`src/rtl/local_inject_queue.sv`:
```
// Show-ahead local injection queue feeding the injector's localadd input.
// Pops only on injector grant and flags starvation of a long-blocked head flit.
module local_inject_queue #(
  parameter int WIDTH        = 6,
  parameter int DEPTH        = 4,
  parameter int STARVE_LIMIT = 16
) (
  input  logic                     clk,
  input  logic                     rst_n,
  input  logic [WIDTH-1:0]         core_flit,
  input  logic                     core_valid,
  output logic                     core_ready,
  output logic [WIDTH-1:0]         inj_flit,
  output logic                     inj_valid,
  input  logic                     inj_grant,
  output logic [$clog2(DEPTH):0]   count,
  output logic                     starve
);

  localparam int         AW      = $clog2(DEPTH);
  localparam logic [7:0] LIMIT   = 8'(STARVE_LIMIT);
  localparam logic [AW:0] PTR_ONE = {{AW{1'b0}}, 1'b1};

  logic [WIDTH-1:0] mem [DEPTH];
  logic [AW:0]      wr_ptr;
  logic [AW:0]      rd_ptr;
  logic [AW:0]      wr_ptr_nxt;
  logic [AW:0]      rd_ptr_nxt;
  logic [7:0]       starve_cnt;
  logic [7:0]       starve_cnt_nxt;
  logic             empty;
  logic             full;
  logic             push;
  logic             pop;

  // Wrap-bit pointers: equal means empty, low bits equal with MSBs differing means full.
  assign empty      = (wr_ptr == rd_ptr);
  assign full       = (wr_ptr[AW-1:0] == rd_ptr[AW-1:0]) && (wr_ptr[AW] != rd_ptr[AW]);
  assign core_ready = ~full;
  assign inj_valid  = ~empty;
  assign inj_flit   = mem[rd_ptr[AW-1:0]];
  assign push       = core_valid & ~full;
  assign pop        = inj_grant & ~empty;

  // Next-state for pointers and the saturating starvation counter.
  always_comb begin
    wr_ptr_nxt     = wr_ptr;
    rd_ptr_nxt     = rd_ptr;
    starve_cnt_nxt = starve_cnt;
    if (push) begin
      wr_ptr_nxt = wr_ptr + PTR_ONE;
    end else begin
      wr_ptr_nxt = wr_ptr;
    end
    if (pop) begin
      rd_ptr_nxt = rd_ptr + PTR_ONE;
    end else begin
      rd_ptr_nxt = rd_ptr;
    end
    // Not popping while non-empty means the head was blocked this cycle.
    if (pop || empty) begin
      starve_cnt_nxt = 8'd0;
    end else if (starve_cnt != LIMIT) begin
      starve_cnt_nxt = starve_cnt + 8'd1;
    end else begin
      starve_cnt_nxt = starve_cnt;
    end
  end

  // Pointer, occupancy and starvation state registers.
  always_ff @(posedge clk or negedge rst_n) begin
    if (!rst_n) begin
      wr_ptr     <= '0;
      rd_ptr     <= '0;
      count      <= '0;
      starve_cnt <= 8'd0;
      starve     <= 1'b0;
    end else begin
      wr_ptr     <= wr_ptr_nxt;
      rd_ptr     <= rd_ptr_nxt;
      count      <= wr_ptr_nxt - rd_ptr_nxt;
      starve_cnt <= starve_cnt_nxt;
      starve     <= (starve_cnt_nxt == LIMIT);
    end
  end

  // Flit storage; cleared on reset so the idle head reads as zero.
  always_ff @(posedge clk or negedge rst_n) begin
    if (!rst_n) begin
      for (int i = 0; i < DEPTH; i++) begin
        mem[i] <= '0;
      end
    end else if (push) begin
      mem[wr_ptr[AW-1:0]] <= core_flit;
    end
  end

endmodule

```
`config.mk`:
```
export PLATFORM = asap7
export DESIGN_NAME = local_inject_queue
export DESIGN_NICKNAME = d
export VERILOG_FILES = /design/src/rtl/local_inject_queue.sv
export SDC_FILE = /design/constraint.sdc
export NUM_CORES = 1
export LEC_CHECK = 0
export ABC_AREA = 1
export BUFFER_PORTS_ARGS = -buffer_cell BUFx2_ASAP7_75t_R
export CORE_AREA = 1 1 13 13.2
export CORNER = WC
export CTS_CLUSTER_DIAMETER = 20
export CTS_CLUSTER_SIZE = 28
export DETAILED_ROUTE_END_ITERATION = 8
export DIE_AREA = 0 0 14 14.2
export SETUP_SLACK_MARGIN = 30.0
export SLEW_MARGIN = 10
export SYNTH_ARGS = -nofsm -noshare
export SYNTH_HDL_FRONTEND = slang
export SYNTH_SLANG_ARGS = --single-unit
```
`constraint.sdc`:
```
# times in ps, capacitances in fF
create_clock -name clk -period 640 [get_ports clk]
set_input_delay 64 -clock clk [delete_from_list [all_inputs] [get_ports clk]]
set_output_delay 64 -clock clk [all_outputs]
set_load 0.5 [all_outputs]
```
==> results.py, run 1 <==
metrics = {
    "cts": {
        "cts_tree": "done",
        "root_buffer": "BUFx4",
        "clk_pin_slew_worst_paths_ps": 37,
        "cts_buffers": 5,
        "hold_buffers": 0,
        "cts.sinks": 42,
        "cts_resized": 0,
        "htree_levels": 2,
        "cts.path.max_buffers": 2,
        "insertion_delay_ps": 82,
        "postCtsSetupBuffers": 0,
    },
    "cells_and_area": {
        "final_core_util": 0.289,
        "area_delta_synth_final_pct": 16.5,
        "fin_nets": 315,
        "nFillCells": 674,
        "stdcell_area_um2": 41.0,
        "seq_area_um2": 15.9,
        "multi_input_area_um2": 16.7,
        "drive_above_1_share": 0.230,
        "instances_no_fill": 393,
        "n_antenna_cell": 0,
    },
    "routing": {
        "ant_nets": 0,
        "avgRoutedWirePerCell_um": 1.53,
        "first_pass_iters": 2,
        "routed-via-count": 2176,
        "via_per_inst": 5.54,
        "drtIter0Drc": 40,
        "drc_errors": 0,
        "wirelength_um": 603,
    },
    "worst_hold_path": {
        "hp-class": "in2async",
    },
    "critical_path": {
        "critPathLaunchType": "flip-flop",
        "path_cells": "BUFx2, INVx1, BUFx2, AO21x1, AO21x1, NAND2x1, BUFx2",
        "cp_num_cells": 7,
        "setup.worst_path.class": "reg2out",
        "cp_num_buf_inv": 4,
        "slowest_stage": "DFFASRHQNx1",
        "reg2reg_slack_ps": 110,
        "worstPathMaxFanout": 16,
        "crit_top_cell": "BUFx2",
        "max_stage_delay_ps": 98,
        "cp.arrival_ps": 509,
        "reg2reg_depth": 10,
        "critical-path-top-delay-family": "buffers and inverters",
        "setup.worst_path.end_class": "output pin",
        "cp.required_ps": 576,
    },
    "grt": {
        "grt_usage": 0.0396,
        "grt_pass1_wl_um": 992,
        "grt_max_degree": 25,
        "grt_pass1_vias": 2083,
        "overflow": 0,
    },
    "logic_synthesis": {
        "yosys.area_share.simple": 0.216,
        "ys_types": 25,
        "synth.cell_area_um2": 35.2,
        "synth_comb_area_leader": "simple AND/OR/NAND/NOR gates",
        "synth_adder_area_share": 0.00580,
        "netlist_instances": 240,
        "yosys_warnings": 1,
        "syn_avg_cell_area_um2": 0.147,
        "synth-compound-area-share": 0.193,
        "synth.ff_latch_count": 42,
        "yosys.area_share.xor_xnor": 0.0592,
        "ys_seq_area_frac": 0.452,
    },
    "power_and_ir_drop": {
        "powerDensity_nw_per_um2": 9080,
        "ir_worst_vdd_uv": 1840,
        "p_leak_uw": 0.330,
    },
    "timing": {
        "fin_crit_sh": 0.895,
        "setup_viol": 0,
        "fin_setup_tns_ps": 0,
        "max_freq_mhz": 1750,
        "tightest_slew_ps": 177,
        "maxSlewViolCount": 0,
        "min_period_ps": 573,
        "worst_slack_ps": 67.1,
        "max-slew-margin-rel": 0.447,
        "fin_skew_ps": 5.11,
        "hold_viol": 0,
        "rsz0062_at_grt": "no",
    },
    "die": {
        "design.die.area_um2": 199,
        "placementRows": 44,
        "io_pins": 22,
        "coreArea_um2": 142,
        "die_y_um": 14.2,
        "die_x_um": 14,
        "start_util": 0.248,
    },
    "placed_design": {
        "place_hpwl_um": 437,
        "post-place-ws_ps": 107,
        "place_inst": 385,
        "routabilityCongestion": 0.519,
        "io_buffers": 21,
        "postPlaceCellArea_um2": 40.1,
    },
    "job": {
        "maxCapViolCount": 0,
    },
    "status": {
        "outcome": "completed",
    },
}
==> worst reg2reg max path, stage by stage, from the launching register on <==
cell         delay (ps)
DFFASRHQNx1         133
XOR2x2               78
NOR2x2               31
AOI21x1              64
XOR2x2               59
INVx1                17
NAND2x1              21
FAx1                 41
INVx1                28
AOI21x1              19
NOR2x1               18
==> through the flow <==
| step | power [µW] | hold WS, ps |
|---|---|---|
| after floorplan | 309 | 35.8 |
| after global placement | 333 | 101 |
| after detailed placement | 335 | 101 |
| after CTS | 376 | 2.41 |
| after global routing | 391 | 3.52 |
| final | 372 | 0.0110 |
==> power by group <==
part           leakage [µW]  internal (µW)  total (µW)  switching [µW]
Sequential           0.0956           96.6         117            20.2
Combinational         0.217            101         215             113
Clock                0.0167           21.4        40.9            19.5
==> sequential cells by signal, indices dropped and copies added (netlist names) <==
signal and flops:
starve 1, rd_ptr 3, wr_ptr 3, count 3, mem 24, starve_cnt 8
==> placed cells by master, fill, tap and decap left out, types with 2 or more instances in the layout <==
cell type,synthesis,layout
AO21x1,40,40
AO21x2,8,8
INVx1,26,26
NOR3x1,4,4
NOR2x1,39,39
BUFx2,4,27
NOR2x2,4,4
DFFASRHQNx1,42,42
AOI21x1,8,8
BUFx4,0,5
OAI21x1,10,10
OA21x2,2,2
NAND2x2,3,3
XOR2x2,11,11
AND2x2,6,6
NAND2x1,16,16
TIEHIx1,1,42
XNOR2x2,2,2
AND3x1,3,3
==> worst paths after layout <==
path                              startpoint     endpoint
max in group asynchronous              rst_n      mem[12]
worst min register to register       mem[13]      mem[13]
worst max-delay path               rd_ptr[0]  inj_flit[4]
worst min-delay path                   rst_n       starve
min in group clk                core_flit[2]       mem[2]
worst max register to register     wr_ptr[0]     count[2]
==> cells in the mapped netlist <==
master / number / area (µm²)
DFFASRHQNx1: 42 / 15.9
AND2x2: 6 / 0.525
XNOR2x2: 2 / 0.321
OR3x1: 1 / 0.0875
AO21x2: 8 / 0.816
AND3x1: 3 / 0.262
BUFx2: 4 / 0.292
AOI211x1: 1 / 0.175
BUFx12f: 2 / 0.525
OAI21x1: 10 / 1.17
FAx1: 1 / 0.204
NAND2x1: 16 / 1.40
NAND2x2: 3 / 0.437
NOR2x2: 4 / 0.583
AO21x1: 40 / 3.50
NOR2x1: 39 / 3.41
OA21x2: 2 / 0.204
NAND3x1: 1 / 0.160
BUFx6f: 4 / 0.583
XOR2x2: 11 / 1.76
AND4x1: 1 / 0.102
AOI21x1: 8 / 0.933
NOR3x1: 4 / 0.642
TIEHIx1: 1 / 0.0437
INVx1: 26 / 1.14
==> kinds of logic after synthesis <==
group | Yosys count
AOI/OAI and AO/OA | 69
DFF | 42
xor gates and xnor gates | 13
buffers and inverters | 36
adders and majority gates | 1
other | 1
and+or+nand+nor | 78
==> layout make-up <==
type	count	area share
Inverter	26	0.0277
Sequential cell	42	0.388
Multi-Input combinational cell	161	0.407
Clock buffer	8	0.0235
Tap cell	88	0.0626
Timing Repair Buffer	26	0.0462
Tie cell	42	0.0448
==> layer usage <==
layer	part of all wire	track usage	wire [µm]
M2	0.42	0.0903	253
M7	0	0	0
M5	0.025	0.0108	15
M4	0.070	0.0148	42
M3	0.48	0.0771	292
M6	0	0	0
(Power assumes the default switching activity.)
==> run 2: changes to the inputs <==
--- a/config.mk
+++ b/config.mk
@@ -13,6 +13,7 @@
 export CTS_CLUSTER_SIZE = 28
 export DETAILED_ROUTE_END_ITERATION = 8
 export DIE_AREA = 0 0 14 14.2
+export MAX_ROUTING_LAYER = M5
 export SETUP_SLACK_MARGIN = 30.0
 export SLEW_MARGIN = 10
 export SYNTH_ARGS = -nofsm -noshare
==> run 2 against run 1 <==
Clock skew about the same. Register-to-register slack better by 2 ps. First-iteration DRC count rose by 20%. Via count fell by 0.32%. Clock power fell by 14%. Critical path type unchanged. Non-clock buffer count stayed put. Core utilization decreased by 0.14 points. Routed wire length is the same.
==> results.py, run 2 (synthesis results as in run 1) <==
metrics = {
    "critical_path": {
        "cp_num_buf_inv": 4,
        "worstPathMaxFanout": 16,
        "slowest_stage": "DFFASRHQNx1",
        "max_stage_delay_ps": 98,
        "critPathLaunchType": "flip-flop",
        "cp.required_ps": 576,
        "crit_top_cell": "BUFx2",
        "reg2reg_depth": 10,
        "cp_num_cells": 7,
        "setup.worst_path.end_class": "output pin",
        "critical-path-top-delay-family": "buffers and inverters",
        "setup.worst_path.class": "reg2out",
        "cp.arrival_ps": 513,
        "path_cells": "BUFx2, INVx1, BUFx2, AO21x1, AO21x1, NAND2x1, BUFx2",
    },
    "timing": {
        "fin_skew_ps": 5.08,
        "rsz0062_at_grt": "no",
        "fin_setup_tns_ps": 0,
        "max-slew-margin-rel": 0.446,
        "max_freq_mhz": 1730,
        "fin_crit_sh": 0.901,
        "maxSlewViolCount": 0,
        "hold_viol": 0,
        "setup_viol": 0,
        "tightest_slew_ps": 177,
        "worst_slack_ps": 63.3,
        "hold_slack_ps": 1.67,
        "min_period_ps": 577,
    },
    "routing": {
        "first_pass_iters": 2,
        "via_per_inst": 5.53,
        "routed-via-count": 2169,
        "avgRoutedWirePerCell_um": 1.54,
        "drc_errors": 0,
        "wirelength_um": 603,
        "ant_nets": 0,
        "drtIter0Drc": 48,
    },
    "grt": {
        "overflow": 0,
        "grt_max_degree": 25,
        "grt_pass1_wl_um": 1010,
        "grt_usage": 0.0525,
        "use_m3": 0.0790,
        "grt_util_m4": 0.0146,
        "grt_pass1_vias": 2119,
        "top_usage_layer": "M2",
        "grtUsagem2": 0.0904,
    },
    "cells_and_area": {
        "top_regs": "mem (24), starve_cnt (8)",
        "final_cell_mix": "DFFASRHQNx1 (42), TIEHIx1 (42), AO21x1 (40)",
        "drive_above_1_share": 0.227,
        "instances_no_fill": 392,
        "multi_input_area_um2": 16.7,
        "nFillCells": 652,
        "final_core_util": 0.288,
        "regMostFlops": "mem",
        "seq_area_um2": 15.9,
        "largest_reg_flops": 24,
        "area_delta_synth_final_pct": 15.9,
        "n_antenna_cell": 0,
        "fin_nets": 315,
    },
    "cts": {
        "postCtsSetupBuffers": 0,
        "root_buffer": "BUFx4",
        "cts.sinks": 42,
        "cts.path.max_buffers": 2,
        "cts_buffers": 5,
        "cts_resized": 0,
        "cts_tree": "done",
        "clk_pin_slew_worst_paths_ps": 37,
        "insertion_delay_ps": 82,
        "hold_buffers": 0,
        "htree_levels": 2,
    },
    "die": {
        "placementRows": 44,
        "start_util": 0.248,
        "design.die.area_um2": 199,
        "io_pins": 22,
        "die_y_um": 14.2,
        "coreArea_um2": 142,
        "die_x_um": 14,
    },
    "placed_design": {
        "routabilityCongestion": 0.514,
        "post-place-ws_ps": 107,
        "place_inst": 385,
        "io_buffers": 21,
        "place_hpwl_um": 444,
    },
    "status": {
        "outcome": "completed",
    },
    "power_and_ir_drop": {
        "p_leak_uw": 0.326,
        "powerDensity_nw_per_um2": 8980,
        "ir_worst_vdd_uv": 1950,
    },
    "job": {
        "maxCapViolCount": 0,
    },
    "worst_hold_path": {
        "hp-class": "in2async",
    },
}
==> run 2: changes by cell type in the layout (fill, tap and decap cells not counted) <==
| cell | change |
|---|---|
| BUFx10 | -1 |
| BUFx2 | -1 |
| INVx3 | +1 |
==> run 2: path summary, 6_finish.rpt <==
path                              startpoint             to  slack, ps
worst max-delay path               rd_ptr[0]    inj_flit[4]         63
max in group asynchronous              rst_n        mem[12]        484
min in group clk                core_flit[0]        mem[12]         14
worst max register to register     wr_ptr[0]       count[2]        112
worst min-delay path                   rst_n  starve_cnt[4]          2
worst min register to register       mem[13]        mem[13]        111
==> run 2: cell type report <==
type                            instances  area share
Tap cell                               88      0.0629
Timing Repair Buffer                   26      0.0464
Multi-Input combinational cell        161       0.409
Inverter                               26      0.0279
Tie cell                               42      0.0450
Sequential cell                        42       0.390
Clock buffer                            6      0.0168
Clock inverter                          1     0.00179
==> run 2: layer usage <==
layer / part of all wire / up-vias / wire length (µm)
M7: 0 / - / 0
M6: 0 / 0 / 0
M5: 0.030 / 0 / 18
M4: 0.066 / 16 / 40
M3: 0.48 / 77 / 292
M2: 0.42 / 1230 / 251
M1: - / 846 / -
==> run 2: through the flow <==
stage / power [µW] / cell area [µm²]
after global placement: 333 / 40.1
after global routing: 386 / 40.8
final: 366 / 40.8
after CTS: 371 / 40.8
after floorplan: 309 / 37.0
after detailed placement: 335 / 40.1
==> run 2: power breakdown <==
part	internal [µW]	switching, µW	total [µW]	leakage [µW]
combinational	101	113	215	0.217
sequential	96.6	20.1	117	0.0956
clock	15.7	19.4	35.1	0.0126
==> run 3: changes to the inputs <==
==> constraint.sdc (replaced) <==
# times in ps, capacitances in fF
create_clock -name clk -period 705 [get_ports clk]
set_input_delay 70.5 -clock clk [delete_from_list [all_inputs] [get_ports clk]]
set_output_delay 70.5 -clock clk [all_outputs]
set_load 0.5 [all_outputs]
==> run 3 against run 2 <==
Clock skew rose by 0.17 ps. Critical path depth decreased by 1. Die area stayed put. Worst hold slack gained 17 ps. Critical path type unchanged. Critical endpoint is now inj_flit[0]. Largest power group unchanged.
==> results.py, run 3 (synthesis results as in run 1) <==
metrics = {
    "status": {
        "outcome": "completed",
    },
    "grt": {
        "overflow": 0,
        "grt_pass1_vias": 2120,
        "grt_max_degree": 27,
        "grt_pass1_wl_um": 994,
        "grt_usage": 0.0511,
    },
    "placed_design": {
        "place_hpwl_um": 435,
        "io_buffers": 21,
        "routabilityCongestion": 0.510,
        "post-place-ws_ps": 156,
        "postPlaceCellArea_um2": 39.8,
    },
    "routing": {
        "avgRoutedWirePerCell_um": 1.50,
        "wirelength_um": 586,
        "m4WireLength_um": 41,
        "dr_wl_m3_um": 294,
        "wl_m2_um": 239,
        "drc_errors": 0,
        "routed-via-count": 2085,
        "drtIter0Drc": 58,
        "first_pass_iters": 3,
        "via_per_inst": 5.33,
        "ant_nets": 0,
    },
    "die": {
        "design.die.area_um2": 199,
        "coreArea_um2": 142,
        "die_x_um": 14,
        "die_y_um": 14.2,
        "start_util": 0.248,
        "io_pins": 22,
        "placementRows": 44,
    },
    "critical_path": {
        "reg2reg_depth": 10,
        "path_cells": "BUFx2, INVx1, AO21x1, AO21x1, NAND2x1, BUFx2",
        "r2r_end": "count[2]",
        "cp_num_cells": 6,
        "worstPathMaxFanout": 13,
        "cp.required_ps": 635,
        "setup.worst_path.end_class": "output pin",
        "slowest_stage": "DFFASRHQNx1",
        "critPathLaunchType": "flip-flop",
        "max_stage_delay_ps": 130,
        "critical-path-top-delay-family": "buffers and inverters",
        "cp_num_buf_inv": 3,
        "reg2reg_from": "rd_ptr[1]",
        "reg2reg_slack_ps": 161,
        "startpoint": "rd_ptr[0]",
        "crit_end": "inj_flit[0]",
        "cp.arrival_ps": 506,
        "setup.worst_path.class": "reg2out",
    },
    "timing": {
        "rsz0062_at_grt": "no",
        "fin_setup_tns_ps": 0,
        "max-slew-margin-rel": 0.465,
        "hold_viol": 0,
        "tightest_slew_ps": 171,
        "setup_viol": 0,
        "max_freq_mhz": 1740,
        "maxSlewViolCount": 0,
        "fin_skew_ps": 5.25,
        "worst_slack_ps": 129,
        "fin_crit_sh": 0.817,
        "hold_slack_ps": 19.0,
        "min_period_ps": 576,
    },
    "cells_and_area": {
        "final_cell_mix": "DFFASRHQNx1 (42), TIEHIx1 (42), AO21x1 (40)",
        "n_antenna_cell": 0,
        "seq_area_um2": 15.9,
        "nFillCells": 663,
        "stdcell_area_um2": 40.7,
        "drive_above_1_share": 0.224,
        "largest_reg_flops": 24,
        "multi_input_area_um2": 16.7,
        "top_regs": "mem (24), starve_cnt (8)",
        "area_delta_synth_final_pct": 15.7,
        "final_core_util": 0.287,
        "regMostFlops": "mem",
        "fin_nets": 313,
    },
    "power_and_ir_drop": {
        "ir_worst_vdd_uv": 1880,
        "p_leak_uw": 0.325,
        "powerDensity_nw_per_um2": 8140,
    },
    "cts": {
        "root_buffer": "BUFx4",
        "cts_tree": "done",
        "cts.sinks": 42,
        "clk_pin_slew_worst_paths_ps": 38,
        "cts_buffers": 5,
        "insertion_delay_ps": 81,
        "cts.path.max_buffers": 2,
        "htree_levels": 2,
    },
    "job": {
        "maxCapViolCount": 0,
    },
    "worst_hold_path": {
        "hp-class": "in2async",
    },
}
==> run 3: cell types whose count changed in the layout (fill, tap and decap cells not counted) <==
cell / previous run / this run
INVx3: 1 / 2
BUFx2: 26 / 24
==> run 3: worst register-to-register path: stages, from the launching register on <==
cell	delay [ps]
DFFASRHQNx1	147
XOR2x2	82
NOR2x2	30
AOI21x1	63
XOR2x2	57
INVx1	16
NAND2x1	22
FAx1	40
INVx1	27
AOI21x1	19
NOR2x1	18
==> run 3: how the worst min path moves through the flow <==
stage | from | to | cells after the start
after floorplan | rst_n | count[0] | 0
after global placement | rst_n | starve | 1
after detailed placement | rst_n | starve | 1
after CTS | core_flit[2] | mem[14] | 2
after global routing | core_flit[2] | mem[14] | 2
final | rst_n | starve_cnt[6] | 2
==> run 3: per-layer routing <==
layer	vias up	global-route usage	share of wire
M1	843	-	-
M2	1141	0.0884	0.41
M3	88	0.0815	0.50
M4	13	0.0124	0.070
M5	0	0.00764	0.019
M6	0	-	0
M7	-	-	0
==> run 3: power by group <==
group	switching [µW]	total, µW	internal [µW]
combinational	97.5	188	90.8
sequential	22.3	110	87.6
clock	18.3	33.0	14.7
==> run 3: per-stage QoR <==
stage / total power (µW) / cells
finish: 331 / 391
global route: 349 / 391
CTS: 335 / 391
detailed placement: 302 / 382
global placement: 301 / 382
floorplan: 281 / 281
==> run 3: layout make-up <==
cell class | instances | area share
tie cells | 42 | 0.0451
flip-flops and latches | 42 | 0.391
repair buffers | 24 | 0.0429
multi-input cells | 161 | 0.410
inverters | 26 | 0.0279
clock inverters | 2 | 0.00358
clock buffers | 6 | 0.0168
well taps | 88 | 0.0630
==> run 3: repair_timing <==
action	4_1_cts	5_1_grt
resized for setup	0	0
hold endpoints to repair	16	0
setup buffers	0	0
hold buffers	1	0
